`config.mk`:
```
export PLATFORM = ihp-sg13g2
export DESIGN_NAME = i2c_slave_read
export DESIGN_NICKNAME = d
export VERILOG_FILES = /design/src/rtl/i2c_slave_read.sv
export SDC_FILE = /design/constraint.sdc
export NUM_CORES = 1
export LEC_CHECK = 0
export ABC_AREA = 1
export BUFFER_PORTS_ARGS = -buffer_cell sg13g2_buf_2
export CORE_AREA = 20 20 83 86
export CTS_BUF_LIST = sg13g2_buf_16
export DETAILED_ROUTE_END_ITERATION = 8
export DIE_AREA = 0 0 103 106
export GPL_TIMING_DRIVEN = 1
export PLACE_DENSITY = 0.67
export REMOVE_ABC_BUFFERS = 1
export SLEW_MARGIN = 40
export SYNTH_ARGS = -nofsm -noshare
export SYNTH_HDL_FRONTEND = slang
export SYNTH_SLANG_ARGS = --single-unit
export TNS_END_PERCENT = 50
```
`constraint.sdc`:
```
create_clock -name clk -period 1.3 [get_ports clk]
set_input_delay 0.26 -clock clk [delete_from_list [all_inputs] [get_ports clk]]
set_output_delay 0.26 -clock clk [all_outputs]
set_load 0.01 [all_outputs]
```
`src/rtl/i2c_slave_read.sv`:
```
// I2C slave receive engine: samples SDA on each SCL rise, reports START/STOP and bus errors.
// Strobes are combinational on the current bus sample; bus state and data_byte are registered.
module i2c_slave_read (
  input  logic       clk,
  input  logic       rst_n,
  input  logic       rd_en,
  input  logic       is_byte,
  output logic       rd_vld,
  output logic       data_o,
  output logic [7:0] data_byte,
  output logic       rd_finish,
  output logic       get_start,
  output logic       get_stop,
  output logic       bus_err,
  input  logic       scl_i,
  input  logic       sda_i
);

  typedef enum logic [1:0] {IDLE, WAIT_RISE, WAIT_FALL, DONE} state_t;

  state_t     state_q;
  logic       scl_q;
  logic       sda_q;
  logic [2:0] cnt_q;
  logic       last_q;
  logic       byte_q;
  logic [7:0] data_byte_q;

  logic scl_rise, scl_fall, sda_rise, sda_fall, scl_hold_hi;
  logic in_rise, in_fall;

  assign scl_rise    = scl_i & ~scl_q;
  assign scl_fall    = ~scl_i & scl_q;
  assign sda_rise    = sda_i & ~sda_q;
  assign sda_fall    = ~sda_i & sda_q;
  // SDA edges only count while SCL stays high across both samples, so a
  // simultaneous SCL/SDA change is seen purely as an SCL edge.
  assign scl_hold_hi = scl_i & scl_q;

  assign in_rise = (state_q == WAIT_RISE) & rd_en;
  assign in_fall = (state_q == WAIT_FALL) & rd_en;

  assign get_start = scl_hold_hi & sda_fall;
  assign get_stop  = scl_hold_hi & sda_rise;
  assign rd_vld    = in_rise & scl_rise;
  assign data_o    = rd_vld & sda_i;
  assign bus_err   = in_fall & scl_hold_hi & (sda_rise | sda_fall);
  assign rd_finish = bus_err | (in_fall & scl_fall & ~(byte_q & ~last_q));
  assign data_byte = data_byte_q;

  always_ff @(posedge clk or negedge rst_n) begin
    if (!rst_n) begin
      state_q     <= IDLE;
      scl_q       <= 1'b1;
      sda_q       <= 1'b1;
      cnt_q       <= 3'd0;
      last_q      <= 1'b0;
      byte_q      <= 1'b0;
      data_byte_q <= 8'h00;
    end else begin
      scl_q <= scl_i;
      sda_q <= sda_i;
      case (state_q)
        IDLE: begin
          if (rd_en && !scl_i) begin
            state_q     <= WAIT_RISE;
            byte_q      <= is_byte;
            cnt_q       <= 3'd0;
            last_q      <= 1'b0;
            data_byte_q <= 8'h00;
          end
        end
        WAIT_RISE: begin
          if (!rd_en) begin
            state_q <= IDLE;
          end else if (scl_rise) begin
            data_byte_q <= {data_byte_q[6:0], sda_i};
            cnt_q       <= cnt_q + 3'd1;
            // The counter wraps on the 8th bit, so remember that it was the last one.
            last_q      <= (cnt_q == 3'd7);
            state_q     <= WAIT_FALL;
          end
        end
        WAIT_FALL: begin
          if (!rd_en) begin
            state_q <= IDLE;
          end else if (rd_finish) begin
            state_q <= DONE;
          end else if (scl_fall) begin
            state_q <= WAIT_RISE;
          end
        end
        DONE: begin
          if (!rd_en) state_q <= IDLE;
        end
        default: state_q <= IDLE;
      endcase
    end
  end

endmodule

```
* Word level (Yosys, flattened, before mapping)
Cells that the tools add are included.
** Storage, ports and cells
- Flip-flop bits (word level) :: 17
- Input bits :: 6
- Output and inout port bits :: 14
- Logic and storage cells :: 69
** Cells by class
- Add/subtract/negate cells :: 1
- Eq/ne operators :: 10
- Muxes and demuxes :: 20
- Bitwise operators :: 24
- Reductions and logical operators :: 7
** Operator list (count)
- two-way mux 8 bit :: 3
- bitwise AND 1 bit :: 16
- case mux 8 bit (2 select lines) :: 1
- two-way mux 2 bit :: 7
- two-way mux 3 bit :: 3
- inequality test 2 bit, second input constant :: 4
- case mux 2 bit (4 select lines) :: 1
- AND reduction 4 bit :: 2
- inverter 1 bit :: 6
- case mux 3 bit (2 select lines) :: 1
- equality test 2 bit, second input constant :: 2
- inequality test 4 bit, second input constant :: 1
- adder 3 x 1 -> 3 bit, second input constant :: 1
- equality test 3 bit, second input constant :: 1
- two-way mux 1 bit :: 3
- inequality test 3 bit, second input constant :: 1
- equality test 2 x 1 -> 1 bit, second input constant :: 1
- zero test 2 bit :: 1
- bitwise OR 1 bit :: 2
- case mux 1 bit (2 select lines) :: 1
- AND reduction 2 bit :: 1
- nonzero test 2 bit :: 1
- logical AND 1 bit :: 1
- zero test 1 bit :: 1

* Longest topological paths before layout
- Depth after elaboration :: 8
- Depth in mapped cells :: 9
- Gate-level depth less buffers :: 9

* Worst setup path after synthesis
No wires, ideal clock.
- Path type :: input to register
- Start point :: in scl_i
- End point :: reg cnt_q[1]
- Setup time :: 0.118 ns
- Arrival time :: 0.831 ns
- Required time :: 1.182 ns
- Setup slack :: 0.351 ns
- Stages on the path :: 8
- Path buffers :: 0
- Cells stage by stage :: nand3_1 -> nor2_2 -> inv_4 -> nand2_2 -> inv_4 -> nor2_2 -> nor2_1 -> nor2_2
** On the way
- Longest elaborated chain between the ends :: 4
- Elaborated cells between the ends (all ways) :: 6
- Classes of those cells :: eq/ne: 2; bitwise: 1; reduce/logical: 3
** Ends and longest elaborated chain
- start: declaration :: RTL line 15 : input logic scl_i,
- zero test 1 bit :: RTL line 65 : if (rd_en && !scl_i) begin
- logical AND 1 bit :: RTL line 65
- inequality test 2 bit (no source line)
- AND reduction 4 bit (no source line) *
- end signal: assignment :: RTL line 78 : cnt_q <= cnt_q + 3'd1;
- end: declaration :: RTL line 24 : logic [2:0] cnt_q;
Mark *: on every way between the ends. The rest lies on a longest branch, timed or not.
A chain may end at the register's enable or synchronous reset.

* Worst setup path in the final report
- Start point :: reg state_q[1]
- End point :: out data_o
** On the way
- Longest elaborated chain between the ends :: 4
** Ends and longest elaborated chain
- start: declaration :: RTL line 21 : state_t state_q;
- start signal: assignment :: RTL line 53 : state_q <= IDLE;
- start signal: assignment :: RTL line 66 : state_q <= WAIT_RISE;
- start signal: assignment :: RTL line 75 : state_q <= IDLE;
- equality test 2 x 1 -> 1 bit :: RTL line 40 : assign in_rise = (state_q == WAIT_RISE) & rd_en;
- bitwise AND 1 bit :: RTL line 40
- bitwise AND 1 bit :: RTL line 45 : assign rd_vld = in_rise & scl_rise;
- bitwise AND 1 bit :: RTL line 46 : assign data_o = rd_vld & sda_i;
- end: declaration :: RTL line 9 : output logic data_o,
Every way passes these cells.

==> flow_metrics.tcl <==
set metrics [dict create \
    outcome "finished clean" \
    power.net_switching_uw 379 \
    post-dp-hpwl_mm 2.10 \
    ctsRootBufferMaster "sg13g2_buf_16" \
    post_synth_inst_count 104 \
    reg2reg_from "state_q[1]" \
    gpl_wtd_cong 0.509 \
    grt_start_max_net_pins 8 \
    ys_seq_area_share_pct 54.7 \
    power.sequential.fraction_pct 47.3 \
    timing.reg2reg.worst_path_depth 8 \
    metal4_wire_length_um 3 \
    postCtsSetupBuffers 0 \
    synth_flop_cell "sg13g2_dfrbpq_1" \
    synthTopCellsByCount "sg13g2_nand2_1, sg13g2_inv_1, sg13g2_dfrbpq_1" \
    cp-start-kind "flop" \
    route.antenna.remaining_nets 0 \
    swShare_pct 20.1 \
    min_period_ps 1160 \
    max-cap-violations 0 \
    top_area_cell_type_share_of_the_netlist_area_pct 54.7 \
    power_per_cell_area_nw_per_um2 964 \
    drt_wirelength_mm 2.54 \
    irDropWorstVdd_mv 7.13 \
    route.metal3.wl_mm 1.12 \
    layout.nets 139 \
    min-delay-path-class "input port to flop" \
    timing.final.crit_share_pct 89.5 \
    max_clock_buf_depth 2 \
    max-slew-margin-rel_pct 92.4 \
    grt-ovfl-total 0 \
    synth_simple_gate_area_share_pct 24.2 \
    cpMaxStageDelayCell "sg13g2_dfrbpq_1" \
    layout-area-overhead-vs-synth_pct 28.7 \
    antenna-diode-count 0 \
    synth.area.mux_share_pct 1.19 \
    synth.top_cells.by_area "sg13g2_dfrbpq_1, sg13g2_nand2_1, sg13g2_inv_1" \
    post_cts_resized 0 \
    synth.distinct_cells 18 \
    portBuffers 19 \
    clk_transition_reported_paths_ps 20 \
    first_global_vias 735 \
    grt.total_usage_pct 3.68 \
    post-route-drc-count 0 \
    insertion_delay_ps 130 \
    synth_compound_gate_area_share_pct 10.2 \
    effective_utilization_at_floorplan_pct 40.3 \
    fp.dieH_um 106 \
    synth_xor_xnor_area_share_pct 0 \
    yosysWarningCount 1 \
    worst_clock_skew_ps 0.743 \
    timing.critical_path.to_type "output pin" \
    coreArea_sq_um 3770 \
    tritoncts_num_sinks 17 \
    timing_worst_setup_path_type "flop to output pin" \
    regToRegEndpoint "data_byte[5]" \
    wl_metal2_mm 1.42 \
    final_layout_size_suffix_gt1_share_pct 23.9 \
    whs_path_depth 2 \
    critical_path.most_common_cell "sg13g2_inv_4" \
    final-instance-count-excl-fill 134 \
    number_of_max_fanout_violations_in_the_final_report 0 \
    timing.critical_path.cells "inv_4, nand3_1, nor2_2, inv_4, nor2_1, buf_2" \
    internal_power_uw 1510 \
    grt_setup_unrepaired "no" \
    drt_iter0_markers 24 \
    chipWidth_um 103 \
    power_leakage_uw 0.126 \
    library_cell_with_the_largest_summed_area_after_synthesis "sg13g2_dfrbpq_1" \
    post_place_cells 126 \
    num_io_pins 20 \
    max_freq_mhz 859 \
    drt_pass1_iterations 3 \
    arrival_ps 900 \
    timing.critical_path.required_ps 1040 \
    setup_violations 0 \
    critical_hold_path_startpoint "sda_i" \
    tritoncts.num_buffers 5 \
    grt_antenna_before_repair 0 \
    floorplan.rows 16 \
    postSynthAreaPerCell_sq_um 14.6 \
    fin_worst_hold_slack_ps 277 \
    min_delay_worst_endpoint "sda_q" \
    fp.dieArea_sq_um 10900 \
    vias 690 \
    cp_max_fanout 6 \
    global_route_wire_length_before_repair_mm 4.20 \
    share_clk_of_total_power_pct 39.4 \
    critical_path_depth 6 \
    crit_family "simple AND/OR/NAND/NOR gates" \
    comb_power_share_pct 13.3 \
    cts_tree "done" \
    timing_worst_slew_pin_value_ps 190 \
    critical_path.max_stage_delay_ps 230 \
    syn_area_sq_um 1520 \
    fin_tns_setup_ps 0 \
    timing.critical_path.buf_inv 3 \
    postCtsHoldBufs 0 \
    avgRoutedWirePerCell_um 19.0 \
    cts_h_tree_depth 2 \
    tap-cell-count 0 \
    final_max_slew_viol_count 0 \
    synth_comb_area_leader "simple AND/OR/NAND/NOR gates" \
    regToRegSetupSlack_ps 230 \
    timing.final.hold_violations 0 \
    via_per_inst 5.15 \
    synthMostInstantiatedCell "sg13g2_nand2_1" \
    ys_ff_latch 17 \
]
[logic make-up (layout without fill, tap and decap cells)]
kind of cell | Yosys count | after routing
buffers and inverters | 24 | 54
flip-flops | 17 | 17
AND/OR/NAND/NOR | 46 | 46
multiplexers | 1 | 1
AO/OA/AOI/OAI | 16 | 16
[placed cells by master (no fill, tap or decap), types with 3 or more instances in the layout]
cell,synthesis,layout
sg13g2_nor2_2,3,3
sg13g2_nor2_1,6,6
sg13g2_inv_1,21,24
sg13g2_buf_1,0,3
sg13g2_nand2_1,26,26
sg13g2_o21ai_1,9,9
sg13g2_dfrbpq_1,17,17
sg13g2_inv_4,3,3
sg13g2_buf_2,0,19
sg13g2_buf_16,0,5
sg13g2_a21oi_1,4,4
sg13g2_nand3_1,6,6
[area by class of cell]
cell class | instances | area (sq um)
Fill cell | 219 | 1810
Sequential cell | 17 | 833
Multi-Input combinational cell | 63 | 543
Clock buffer | 5 | 227
Timing Repair Buffer | 22 | 194
Inverter | 24 | 147
Clock inverter | 3 | 16.3
[power groups by stage]
stage	Sequential, uW	Clock (uW)	Combinational (uW)
after detailed placement	898	0	253
after global placement	896	0	249
after global routing	903	778	284
after floorplan	890	0	175
final	894	744	251
after CTS	894	753	253
[registers in the layout, summed over array words and instances (netlist names)]
name and flops:
byte_q 1, sda_q 1, last_q 1, data_byte 8
scl_q 1, cnt_q 3, state_q 2
[per-layer routing]
metal / GRT usage, % / vias up / part of all wire (%)
Metal4: 0 / 0 / 0.12
Metal2: 9.15 / 295 / 56
Metal3: 6.02 / 2 / 44
Metal1: - / 393 / -
Metal5: 0 / - / 0
[stage by stage]
stage / power (uW) / cell area, sq um / setup WS, ps / utilization [%]
final: 1890 / 1960 / 136 / 51.9
after global routing: 1960 / 1960 / 4.13 / 51.9
after CTS: 1900 / 1960 / 127 / 51.9
after detailed placement: 1150 / 1720 / 150 / 45.5
after global placement: 1150 / 1720 / 207 / 45.5
after floorplan: 1070 / 1520 / 351 / -
[how the worst max path moves through the flow]
stage | endpoint | slack (ps) | from
after global routing | data_o | 4 | state_q[1]
after detailed placement | data_byte[5] | 150 | scl_i
after global placement | data_byte[6] | 210 | scl_i
after CTS | data_o | 130 | state_q[1]
final | data_o | 140 | state_q[1]
after floorplan | cnt_q[1] | 350 | scl_i
Note: power is estimated with default switching activity, not from simulation.
